==> src/rtl/uart_cmd_decoder.sv <==
// -----------------------------------------------------------------------------
// uart_cmd_decoder
//
// Parses 3-byte command frames (HDR_BYTE, CMD, ~CMD) from the UART receive
// byte stream. It drives a registered LED-enable level for the flow-LED
// stage. It answers each complete frame with one ACK/NAK byte over a
// valid/ready handshake. It also keeps a saturating protocol-error counter
// for debug.
//
// Ports:
//   sys_clk   in   1  system clock, rising edge
//   rst       in   1  asynchronous, active-high reset
//   rx_data   in   8  received byte, qualified by rx_valid
//   rx_valid  in   1  single-cycle strobe, one byte per pulse
//   tx_data   out  8  response byte (ACK_BYTE / NAK_BYTE)
//   tx_valid  out  1  response available, held until accepted
//   tx_ready  in   1  transmitter accepts when tx_valid & tx_ready
//   led_en    out  1  enable level to the flow-LED stage
//   err_cnt   out  8  saturating protocol-error count
//
// All outputs come straight from flops. There is no combinational path from
// inputs to outputs.
// -----------------------------------------------------------------------------
module uart_cmd_decoder #(
    parameter logic [19:0] TIMEOUT_CYC = 20'd500_000,
    parameter logic [7:0]  HDR_BYTE    = 8'hAA,
    parameter logic [7:0]  ACK_BYTE    = 8'h06,
    parameter logic [7:0]  NAK_BYTE    = 8'h15
) (
    input  logic       sys_clk,
    input  logic       rst,
    input  logic [7:0] rx_data,
    input  logic       rx_valid,
    output logic [7:0] tx_data,
    output logic       tx_valid,
    input  logic       tx_ready,
    output logic       led_en,
    output logic [7:0] err_cnt
);

    typedef enum logic [1:0] {
        ST_IDLE,
        ST_GOT_HDR,
        ST_GOT_CMD,
        ST_RESP
    } state_t;

    localparam logic [7:0] CMD_STOP   = 8'h00;
    localparam logic [7:0] CMD_START  = 8'h01;
    localparam logic [7:0] CMD_TOGGLE = 8'h02;

    state_t      state_q;
    logic [7:0]  cmd_q;
    logic [19:0] tmo_q;
    logic        led_en_q;
    logic        tx_valid_q;
    logic [7:0]  tx_data_q;
    logic [7:0]  err_cnt_q;

    logic [7:0]  err_cnt_d;
    logic        tmo_last;
    logic        cmd_known;
    logic        chk_ok;

    // Error sources are mutually exclusive by state. Every error event
    // therefore loads this single saturating increment, and the count never
    // wraps.
    assign err_cnt_d = (err_cnt_q == 8'hFF) ? 8'hFF : err_cnt_q + 8'd1;

    // Terminal count of the inter-byte idle timer. A byte arriving in the same
    // cycle takes priority over the timeout.
    assign tmo_last  = (tmo_q == TIMEOUT_CYC - 20'd1);

    assign cmd_known = (cmd_q == CMD_STOP) || (cmd_q == CMD_START) ||
                       (cmd_q == CMD_TOGGLE);
    assign chk_ok    = (rx_data == ~cmd_q);

    // NOTE: the whole FSM and its registered outputs live in one clocked
    // block. Every assignment in it is non-blocking, so all updates take
    // effect together at the edge, and a read in the same block always sees
    // the value from before the edge.
    always_ff @(posedge sys_clk or posedge rst) begin
        if (rst) begin
            // NOTE: every register here, including the cmd latch, has a
            // defined reset value. A reset in the middle of a frame or a
            // response therefore leaves nothing stale behind.
            state_q    <= ST_IDLE;
            cmd_q      <= 8'h00;
            tmo_q      <= 20'd0;
            led_en_q   <= 1'b0;
            tx_valid_q <= 1'b0;
            tx_data_q  <= 8'h00;
            err_cnt_q  <= 8'h00;
        end else begin
            unique case (state_q)
                ST_IDLE: begin
                    tmo_q <= 20'd0;
                    // Bytes other than the header resync silently.
                    if (rx_valid && (rx_data == HDR_BYTE)) begin
                        state_q <= ST_GOT_HDR;
                    end
                end

                ST_GOT_HDR: begin
                    if (rx_valid) begin
                        // Any value is taken as the command, including HDR_BYTE.
                        cmd_q   <= rx_data;
                        tmo_q   <= 20'd0;
                        state_q <= ST_GOT_CMD;
                    end else if (tmo_last) begin
                        tmo_q     <= 20'd0;
                        err_cnt_q <= err_cnt_d;
                        state_q   <= ST_IDLE;
                    end else begin
                        tmo_q <= tmo_q + 20'd1;
                    end
                end

                ST_GOT_CMD: begin
                    if (rx_valid) begin
                        tmo_q      <= 20'd0;
                        tx_valid_q <= 1'b1;
                        state_q    <= ST_RESP;
                        if (chk_ok && cmd_known) begin
                            tx_data_q <= ACK_BYTE;
                            // The cmd_known guard makes the default arm
                            // unreachable. It is kept so the case is full.
                            case (cmd_q)
                                CMD_STOP:   led_en_q <= 1'b0;
                                CMD_START:  led_en_q <= 1'b1;
                                CMD_TOGGLE: led_en_q <= ~led_en_q;
                                default:    led_en_q <= led_en_q;
                            endcase
                        end else begin
                            tx_data_q <= NAK_BYTE;
                            err_cnt_q <= err_cnt_d;
                        end
                    end else if (tmo_last) begin
                        tmo_q     <= 20'd0;
                        err_cnt_q <= err_cnt_d;
                        state_q   <= ST_IDLE;
                    end else begin
                        tmo_q <= tmo_q + 20'd1;
                    end
                end

                ST_RESP: begin
                    tmo_q <= 20'd0;
                    // A byte arriving while the response is pending is dropped
                    // and counted. This also holds in the handshake cycle.
                    if (rx_valid) begin
                        err_cnt_q <= err_cnt_d;
                    end
                    if (tx_valid_q && tx_ready) begin
                        tx_valid_q <= 1'b0;
                        state_q    <= ST_IDLE;
                    end
                end

                default: begin
                    state_q <= ST_IDLE;
                end
            endcase
        end
    end

    assign tx_data  = tx_data_q;
    assign tx_valid = tx_valid_q;
    assign led_en   = led_en_q;
    assign err_cnt  = err_cnt_q;

endmodule

==> config.mk <==
export PLATFORM = ihp-sg13g2
export DESIGN_NAME = uart_cmd_decoder
export DESIGN_NICKNAME = d
export VERILOG_FILES = /design/src/rtl/uart_cmd_decoder.sv
export SDC_FILE = /design/constraint.sdc
export NUM_CORES = 1
export LEC_CHECK = 0
export ABC_AREA = 1
export BUFFER_PORTS_ARGS = -buffer_cell sg13g2_buf_1
export CAP_MARGIN = 20
export CORE_MARGIN = 35
export CORE_UTILIZATION = 61
export DETAILED_ROUTE_END_ITERATION = 8
export GPL_TIMING_DRIVEN = 0
export PLACE_DENSITY = 0.83
export SYNTH_ARGS = -nofsm -noshare
export SYNTH_HDL_FRONTEND = slang
export SYNTH_SLANG_ARGS = --single-unit
==> constraint.sdc <==
create_clock -name sys_clk -period 3.2 [get_ports sys_clk]
set_clock_uncertainty 0.1 [all_clocks]
set_input_delay 0.8 -clock sys_clk [delete_from_list [all_inputs] [get_ports sys_clk]]
set_output_delay 0.8 -clock sys_clk [all_outputs]
set_load 0.02 [all_outputs]
Word level (Yosys, flattened, before mapping)
Index checks and enable logic that the tools add are counted.
W data, S select, Z words.
Storage, ports and cells
  register bits after elaboration: 48
  word-level logic and storage cells: 65
  input bits: 12
  output and inout port bits: 18
Cells by class
  reduce and logical (&&, ||, !) cells: 18
  multiplexer cells: 21
  bitwise logic cells: 2
  equality and inequality tests: 15
  $add $sub $neg: 2
Operator list (number)
  $mux W8: 6
  $mux W20: 2
  $pmux W20 S2: 1
  $pmux W8 S3: 1
  $add A20 B1 Y20 const B: 1
  $eq A20 B19 Y1 const B: 1
  $eq A8 B8 Y1 const B: 2
  $mux W2: 5
  $ne A2 B2 Y1 const B: 5
  $add A8 B1 Y8 const B: 1
  $eq A8 B1 Y1 const B: 1
  $eq A8 B2 Y1 const B: 1
  $eq A8 B8 Y1: 1
  $logic_not A8 Y1: 1
  $not A8 Y8: 1
  $pmux W2 S4: 1
  $reduce_and A4 Y1: 2
  $reduce_and A2 Y1: 3
  $reduce_bool A3 Y1: 2
  $mux W5: 1
  $eq A2 B2 Y1 const B: 2
  $reduce_or A2 Y1: 2
  $logic_and A1 B1 Y1: 3
  $ne A3 B3 Y1 const B: 1
  9 further kinds: 11

Depth between registers and ports, before layout
Gate-level depths: netlist of the first run.
  depth in word-level cells: 7
  gate-level depth with buffers: 11
  depth with buffers taken out: 11

Worst setup path before layout of the first run
No wires, ideal clock.
  path type: input to register
  start: in rx_valid
  end: reg err_cnt_q[3], in the netlist err_cnt[3]
  arrival: 1718 ps
  library setup time: 123 ps
  required time: 2977 ps
  buffers on the path: 0
  slack: 1259 ps
  cell stages on the path: 9
  cells stage by stage: nand2_1 -> nor2_1 -> nand3_1 -> nor4_1 -> inv_1 -> nand2_1 -> nor2b_1 -> nand3_1 -> nand2_1
Between the ends
  longest elaborated chain between the ends: 2
  elaborated cells between the ends (all ways): 6
  classes of those cells: eq/ne (3); mux (2); reduce/logical (1)
Ends and longest elaborated chain
  from (decl): RTL line 33  | input logic rx_valid,
  $ne A3 B3 Y1 (no source line) (tied with other cells)
  $reduce_and A4 Y1 (no source line) / $pmux W8 S3 (equally long branches)
  to (signal assigned): RTL line 112  | err_cnt_q <= err_cnt_d;
  to (signal assigned): RTL line 136  | err_cnt_q <= err_cnt_d;
  to (signal assigned): RTL line 140  | err_cnt_q <= err_cnt_d;
  to (decl): RTL line 58  | logic [7:0] err_cnt_q;
Parallel ways exist; a longest one is shown, timed or not.
A chain may end at the register's enable or synchronous reset.

Worst setup path after layout of the first run
  start: in rx_valid
  end: reg err_cnt_q[1], in the netlist err_cnt[1]
Same word-level chain as after synthesis.

==> summary.json, run 1 <==
{
  "synth": {
    "netlist_top_cells_area": "dfrbpq_1 55%, nor2_1 6.4%, nor3_1 5.5%",
    "postSynthCellCount": 241,
    "synth.avg_cell_area_um2": 15.89,
    "most_frequent_cells_after_synthesis": "43 x dfrbpq_1, 36 x inv_1, 34 x nor2_1",
    "netlist-cell-type-count": 22,
    "cell_area_after_synthesis_um2": 3828,
    "post_synthesis_register_bit_count": 43,
    "synthDominantCellAreaShare": 0.5502,
    "post-synth-top-count-cell": "dfrbpq_1",
    "synth_warnings": 1,
    "synth_area_leader": "dfrbpq_1",
    "synth_sequential_area_ratio": 0.5502,
    "yosys_most_used_dff": "dfrbpq_1"
  },
  "setup_path": {
    "cp_slowest_stage_delay_ns": 0.38,
    "worstPathBufferInverterCount": 2,
    "crit_path_slowest_cell": "nor4_1",
    "r2r_slack_ns": 1.23,
    "worst_path_dominant_cell_family": "simple AND/OR/NAND/NOR gates",
    "data_arrival_critical_path_ns": 2.17,
    "crit_path_frequent_cell": "nand2_1",
    "crit_path_max_fanout": 6,
    "path_class": "primary input to flop",
    "setup.worst_path.start_class": "primary input",
    "critical_path.cell_chain": "buf_1 > nand2_1 > nor2_1 > nand3_1 > nor4_1 > inv_1 > nand2_1 > nor2b_1 > nand3_1 > nand2_1",
    "cp.required_ns": 3.21,
    "setup.worst_path.end_class": "flop"
  },
  "sta": {
    "final.min_clock_period_ns": 2.157,
    "final.period_utilization": 0.6739,
    "clock.fmax_ghz": 0.4637,
    "maxSlewHeadroom": 0.8348,
    "grt_setup_unrepaired": "false",
    "number_of_setup_violations_in_the_final_report": 0,
    "setup_total_negative_slack_ns": 0,
    "timing_max_transition_violations_final": 0,
    "max_slew.worst_pin.slew_ns": 0.4143,
    "drv_fanout": 0,
    "hold_viol_final": 0
  },
  "cts": {
    "tritoncts": "done",
    "clkSlewWorstSetupHoldPaths_ns": 0.04,
    "cts_inserted_buffers": 9,
    "cts.path.max_buffers": 2,
    "worst_skew_pair.late_latency_ns": 0.23,
    "postCtsHoldBufs": 0,
    "h-tree-depth": 3,
    "ctsRootBufferMaster": "buf_4",
    "cts_resized": 0,
    "post-cts-setup-buffer-count": 0,
    "cts_sinks": 43
  },
  "cells_and_area": {
    "area_growth_syn_to_layout_pct": 11.33,
    "nNetsFinal": 302,
    "layout-drive-gt1-share": 0.05802,
    "diode_count": 0
  },
  "power": {
    "switching_share": 0.2536,
    "cell_internal_pwr_uw": 1114,
    "power.combinational.fraction": 0.208,
    "power.sequential.fraction": 0.640,
    "post-layout-total-power_uw": 1492,
    "powerDensity_nw_per_um2": 350.1,
    "p_leak_uw": 0.1230,
    "power.net_switching_uw": 378.4,
    "p_clk_frac": 0.153,
    "max-vdd-ir-drop_mv": 3.470
  },
  "route": {
    "totalWireLength_um": 6586,
    "wl_per_cell_um": 22.48,
    "detail_route.iter0.violations": 128,
    "metal3RoutedLength_um": 2854,
    "final_antenna_net_count": 0,
    "route.vias.total": 1682,
    "routedLengthmetal2_um": 3623,
    "post_drt_via_cell_ratio": 5.741,
    "drtPass1Iterations": 4,
    "drc": 0,
    "metal4WireLength_um": 108
  },
  "place": {
    "port-buffer-count": 25,
    "dp.final_hpwl_um": 5206,
    "routabilityCongestion": 0.5123
  },
  "worst_hold_path": {
    "worstHoldPathType": "flop to flop"
  },
  "floorplan": {
    "die_area_um2": 22270,
    "i_o_pins": 30,
    "placementRows": 20,
    "core-area_um2": 5951,
    "starting_density_of_the_core": 0.6433,
    "die_h_um": 149.2,
    "die_w_um": 149.2,
    "floorplan.tapcells": 0
  },
  "outcome": {
    "run_status": "finished, final reports clean"
  },
  "grt": {
    "grt_first_pass_wirelength_um": 10140,
    "globalRouteTotalUtil": 0.04096,
    "first_global_vias": 1705,
    "antenna_found_initial": 0,
    "grt-ovfl-total": 0,
    "grt_start_max_net_pins": 9
  },
  "flow_run": {
    "drv_cap": 0
  }
}
-- cell type report --
class	instances	area [µm²]
buffer	7	50.80
clock buffer	9	130.6
clock inverter	5	27.22
fill	283	1689
inverter	36	196.0
multi-input combinational	154	1468
sequential	43	2107
tie	4	29.03
timing repair buffer	35	254.0
-- layout by cell type, fill, tap and decap left out --
| cell | instances |
|---|---|
| dfrbpq_1 | 43 |
| nor3_1 | 23 |
| nand2_2 | 3 |
| nor2_1 | 34 |
| nand3_1 | 11 |
| buf_1 | 42 |
| o21ai_1 | 10 |
| a221oi_1 | 1 |
| a21o_1 | 2 |
| xnor2_1 | 3 |
| tielo | 4 |
| nor3_2 | 4 |
| nand2_1 | 24 |
| nor4_1 | 6 |
| inv_1 | 41 |
| a21oi_1 | 11 |
| mux2_1 | 5 |
| nor2b_2 | 1 |
| nor2b_1 | 2 |
| xor2_1 | 8 |
| nand2b_1 | 1 |
| nand4_1 | 5 |
| buf_4 | 9 |
-- final timing paths --
| path | depth (start not counted) | to | start |
|---|---|---|---|
| worst max-delay path | 10 | err_cnt[1]$_DFFE_PP0P_ | rx_valid |
| worst min-delay path | 1 | tx_data[2]$_DFFE_PP0P_ | tx_data[2]$_DFFE_PP0P_ |
| worst max register to register | 11 | tmo_q[19]$_DFF_PP0_ | tmo_q[0]$_DFF_PP0_ |
| worst min register to register | 1 | tx_data[2]$_DFFE_PP0P_ | tx_data[2]$_DFFE_PP0P_ |
| max in group asynchronous | 5 | cmd_q[1]$_DFFE_PP0P_ | rst |
| min in group asynchronous | 3 | cmd_q[7]$_DFFE_PP0P_ | rst |
-- state kept, by name, summed over array words and instances (netlist names) --
register / count
tmo_q: 20
cmd_q: 8
err_cnt: 8
tx_data: 3
state_q: 2
led_en: 1
tx_valid: 1
-- cell families (layout without fill, tap and decap cells) --
family	count (synthesis)	in the layout	share of synthesized area
compound gates	24	24	0.06019
xor+xnor	11	11	0.04171
buf+inv	43	92	0.06445
flops	43	43	0.5502
mux	5	5	0.02370
other cells	1	4	0.001896
simple gates	114	114	0.2578
-- metal layers --
layer   global-route usage  part of all wire  vias up
Metal2              0.1041              0.55      737
Metal4                   0             0.016        0
Metal1                   -                 -      921
Metal3             0.06398              0.43       24
Metal5                   0                 0        -
-- power groups by stage --
stage	Combinational, µW	Clock (µW)	Sequential (µW)
final	310	228	954
after global routing	346	252	962
after CTS	313	233	953
after detailed placement	308	0	963
after global placement	295	0	959
after floorplan	202	0	971
-- per-stage QoR --
stage	worst slack [ns]	area (µm²)	utilization	instances	hold slack, ns
2_1_floorplan	1.259	3850	-	244	0.1579
3_3_place_gp	0.8535	4032	0.6774	269	0.1685
3_5_place_dp	0.8203	4104	0.6896	279	0.1746
4_1_cts	1.064	4262	0.7162	293	0.1857
5_1_grt	0.9068	4262	0.7162	293	0.2033
6_report	1.043	4262	0.7162	293	0.1834
No activity file was read; power rests on OpenSTA's default activity.
==> run 2: changes to the inputs <==
ABC_AREA = 0   (was 1)
CORE_UTILIZATION = 51   (was 61)
PLACE_DENSITY = 0.74   (was 0.83)
clock period = 1.89 ns   (was 3.2 ns; I/O delays follow)
==> summary.json, run 2 <==
{
  "worst_hold_path": {
    "worstHoldPathType": "flop to flop"
  },
  "cts": {
    "h-tree-depth": {"value": 3, "change": "unchanged"},
    "cts_sinks": {"value": 43, "change": "unchanged"},
    "cts.path.max_buffers": {"value": 2, "change": "unchanged"},
    "tritoncts": "done",
    "clkSlewWorstSetupHoldPaths": {"value": 0.04, "unit": "ns", "change": "about the same"},
    "postCtsHoldBufs": {"value": 0, "change": "unchanged"},
    "ctsRootBufferMaster": "buf_4",
    "cts_inserted_buffers": {"value": 9, "change": "unchanged"},
    "worst_skew_pair.late_latency": {"value": 0.22, "unit": "ns", "change": "about the same"}
  },
  "setup_path": {
    "data_arrival_critical_path": {"value": 1.70, "unit": "ns", "change": "-0.47 ns"},
    "crit_path_max_fanout": {"value": 8, "change": "+2"},
    "critical_path.cell_chain": "or4_1 > nor4_2 > nand4_1 > a221oi_1 > buf_2 > buf_2 > nand4_1 > mux2_1",
    "crit_path_slowest_cell": "or4_1",
    "setup.worst_path.start_class": "flop",
    "cp_slowest_stage_delay": {"value": 0.24, "unit": "ns", "change": "-0.14 ns"},
    "setup.worst_path.end_class": "flop",
    "path_class": "flop to flop",
    "cp.required": {"value": 1.90, "unit": "ns", "change": "-1.31 ns"}
  },
  "floorplan": {
    "die_area": {"value": 24430, "unit": "µm²", "change": "+9.7%"},
    "starting_density_of_the_core": {"value": 0.5315, "change": "-0.1118"},
    "die_w": {"value": 156.3, "unit": "µm", "change": "+4.7%"},
    "i_o_pins": {"value": 30, "change": "unchanged"},
    "floorplan.tapcells": {"value": 0, "change": "unchanged"},
    "placementRows": {"value": 22, "change": "+10%"},
    "die_h": {"value": 156.3, "unit": "µm", "change": "+4.7%"},
    "core-area": {"value": 7145, "unit": "µm²", "change": "+20%"}
  },
  "synth": {
    "yosys_most_used_dff": "dfrbpq_1",
    "postSynthCellCount": {"value": 210, "change": "-13%"},
    "post_synthesis_register_bit_count": {"value": 43, "change": "unchanged"},
    "netlist-cell-type-count": {"value": 27, "change": "+23%"},
    "synth_sequential_area_ratio": {"value": 0.5547, "change": "+0.004475"},
    "synth.area.mux_share": {"value": 0.05733, "change": "+0.03364"},
    "most_frequent_cells_after_synthesis": "43 x dfrbpq_1, 31 x nor2_1, 14 x nand2_1, 14 x xnor2_1, 13 x inv_1",
    "synth_warnings": {"value": 1, "change": "unchanged"},
    "combinational_family_with_the_most_area_after_synthesis": "simple AND/OR/NAND/NOR gates",
    "synth_area_leader": "dfrbpq_1",
    "cell_area_after_synthesis": {"value": 3798, "unit": "µm²", "change": "-0.81%"},
    "synthDominantCellAreaShare": {"value": 0.5547, "change": "+0.004475"},
    "synth-compound-area-share": {"value": 0.04681, "change": "-0.01338"},
    "post-synth-top-count-cell": "dfrbpq_1",
    "netlist_top_cells_area": "dfrbpq_1 55%, nor2_1 5.9%, mux2_1 5.7%",
    "synthSimpleGateAreaFrac": {"value": 0.2246, "change": "-0.03326"},
    "synth.avg_cell_area": {"value": 18.08, "unit": "µm²", "change": "+14%"},
    "synth_xor_xnor_area_share": {"value": 0.08027, "change": "+0.03856"}
  },
  "power": {
    "p_leak": {"value": 0.1993, "unit": "µW", "change": "+62%"},
    "max-vdd-ir-drop": {"value": 3.281, "unit": "mV", "change": "-5.4%"},
    "post-layout-total-power": {"value": 2144, "unit": "µW", "change": "+44%"},
    "powerDensity": {"value": 502.1, "unit": "nW/µm²", "change": "+43%"}
  },
  "route": {
    "final_antenna_net_count": {"value": 0, "change": "unchanged"},
    "metal4WireLength": {"value": 68, "unit": "µm", "change": "-37%"},
    "drtPass1Iterations": {"value": 4, "change": "unchanged"},
    "detail_route.iter0.violations": {"value": 74, "change": "-42%"},
    "wl_per_cell": {"value": 24.05, "unit": "µm", "change": "+7.0%"},
    "post_drt_via_cell_ratio": {"value": 5.769, "change": "+0.49%"},
    "highest_routed_layer": "Metal4",
    "drc": {"value": 0, "change": "unchanged"},
    "route.vias.total": {"value": 1523, "change": "-9.5%"},
    "routedLengthmetal2": {"value": 3738, "unit": "µm", "change": "+3.2%"},
    "metal3RoutedLength": {"value": 2540, "unit": "µm", "change": "-11%"},
    "totalWireLength": {"value": 6348, "unit": "µm", "change": "-3.6%"}
  },
  "flow_run": {
    "drv_cap": {"value": 0, "change": "unchanged"}
  },
  "sta": {
    "final.period_utilization": 0.8953,
    "drv_fanout": {"value": 0, "change": "unchanged"},
    "timing_max_transition_violations_final": {"value": 0, "change": "unchanged"},
    "number_of_setup_violations_in_the_final_report": {"value": 0, "change": "unchanged"},
    "grt_setup_unrepaired": "false",
    "clock.fmax_ghz": 0.5910,
    "maxSlewHeadroom": {"value": 0.8621, "change": "+0.02733"},
    "setup_total_negative_slack": {"value": 0, "unit": "ns", "change": "unchanged"},
    "final.min_clock_period_ns": 1.692,
    "postLayoutSetupSlackWorst": {"value": 0.1978, "unit": "ns", "change": "-0.8456 ns"},
    "max_slew.worst_pin.slew": {"value": 0.3457, "unit": "ns", "change": "-0.06853 ns"},
    "hold_viol_final": {"value": 0, "change": "unchanged"}
  },
  "grt": {
    "first_global_vias": {"value": 1573, "change": "-7.7%"},
    "grt_first_pass_wirelength": {"value": 9856, "unit": "µm", "change": "-2.8%"},
    "globalRouteTotalUtil": {"value": 0.03627, "change": "-0.004683"},
    "grt-ovfl-total": {"value": 0, "change": "unchanged"},
    "grt_start_max_net_pins": {"value": 9, "change": "unchanged"},
    "antenna_found_initial": {"value": 0, "change": "unchanged"}
  },
  "cells_and_area": {
    "nNetsFinal": {"value": 273, "change": "-9.6%"},
    "largest_reg_flops": {"value": 20, "change": "unchanged"},
    "layout.cells.most_common_list": "43 x dfrbpq_1, 42 x buf_1, 31 x nor2_1",
    "register_containing_the_most_flip_flops_in_the_final_layout": "tmo_q",
    "area_growth_syn_to_layout_pct": 12.47,
    "most_common_cell_after_layout_fill_and_taps_aside": "dfrbpq_1",
    "layout-drive-gt1-share": {"value": 0.06439, "change": "+0.006373"},
    "finish.instance_area": {"value": 4271, "unit": "µm²", "change": "+0.21%"},
    "diode_count": {"value": 0, "change": "unchanged"},
    "final_core_utilization": {"value": 0.5978, "change": "-0.1184"}
  },
  "place": {
    "port-buffer-count": {"value": 25, "change": "unchanged"},
    "placed_area": {"value": 4073, "unit": "µm²", "change": "-0.75%"},
    "dp.final_hpwl": {"value": 4939, "unit": "µm", "change": "-5.1%"},
    "place_ws": {"value": -0.1797, "unit": "ns", "change": "-1.000 ns"},
    "routabilityCongestion": {"value": 0.4897, "change": "-4.4%"}
  },
  "outcome": {
    "run_status": "finished, final reports clean"
  }
}
==> run 2: changes by cell type in the layout (fill, tap and decap cells not counted), sizes merged, moves of 4 or more <==
cell,before,now
xnor2,3,14
nand4,5,12
nand2b,1,9
nor3,27,1
nand2,27,14
inv,41,18
mux2,5,12
a21oi,11,7
==> run 2: what timing repair did <==
item	in CTS	in global routing
setup buffers	0	2
resized for setup	0	3
endpoints found under the setup margin	0	6
==> run 2: routing by layer <==
metal   track usage  vias up
Metal3      0.05585       23
Metal5            0        -
Metal2      0.09319      656
Metal4            0        0
Metal1            -      844
==> run 2: cells by family after synthesis <==
logic type / after synthesis
other: 1
XOR/XNOR: 21
flip-flops: 43
multiplexers: 12
AND/OR/NAND/NOR: 94
buffers and inverters: 21
AO/OA/AOI/OAI: 18
==> run 2: path summary, 6_finish.rpt <==
| kind | startpoint | endpoint | slack, ns | depth (start not counted) |
|---|---|---|---|---|
| max in group asynchronous | rst | tmo_q[1]$_DFF_PP0_ | 0.87 | 4 |
| min | cmd_q[4]$_DFFE_PP0P_ | cmd_q[4]$_DFFE_PP0P_ | 0.20 | 2 |
| min reg2reg | cmd_q[4]$_DFFE_PP0P_ | cmd_q[4]$_DFFE_PP0P_ | 0.20 | 2 |
| min in group asynchronous | rst | tmo_q[7]$_DFF_PP0_ | 0.51 | 3 |
| max | tmo_q[10]$_DFF_PP0_ | err_cnt[4]$_DFFE_PP0P_ | 0.20 | 8 |
| max reg2reg | tmo_q[10]$_DFF_PP0_ | err_cnt[4]$_DFFE_PP0P_ | 0.20 | 8 |
==> run 2: final cells by class <==
cell class	count	area, µm²
Buffer	8	59.88
Tie cell	4	29.03
Inverter	13	70.76
Fill cell	373	2874
Clock inverter	5	27.22
Timing Repair Buffer	37	272.2
Multi-Input combinational cell	145	1575
Clock buffer	9	130.6
Sequential cell	43	2107
==> run 2: through the flow <==
| step | instances | hold WS [ns] |
|---|---|---|
| 2_1_floorplan | 213 | 0.1626 |
| 3_3_place_gp | 238 | 0.1712 |
| 3_5_place_dp | 248 | 0.1812 |
| 4_1_cts | 262 | 0.2041 |
| 5_1_grt | 264 | 0.2179 |
| 6_report | 264 | 0.1994 |
==> run 2: power by group <==
part | total, µW | switching (µW) | internal [µW]
Clock | 383 | 200 | 183
Sequential | 1490 | 71.8 | 1420
Combinational | 268 | 145 | 123
Total | 2140 | 417 | 1730
==> run 2: worst max-delay path: cells and delay by family (launching register included) <==
| family | cells | cell delay [ns] |
|---|---|---|
| muxes | 1 | 0.16 |
| DFF | 1 | 0.22 |
| and+or+nand+nor | 4 | 0.68 |
| AOI/OAI and AO/OA | 1 | 0.19 |
| buffers and inverters | 2 | 0.23 |
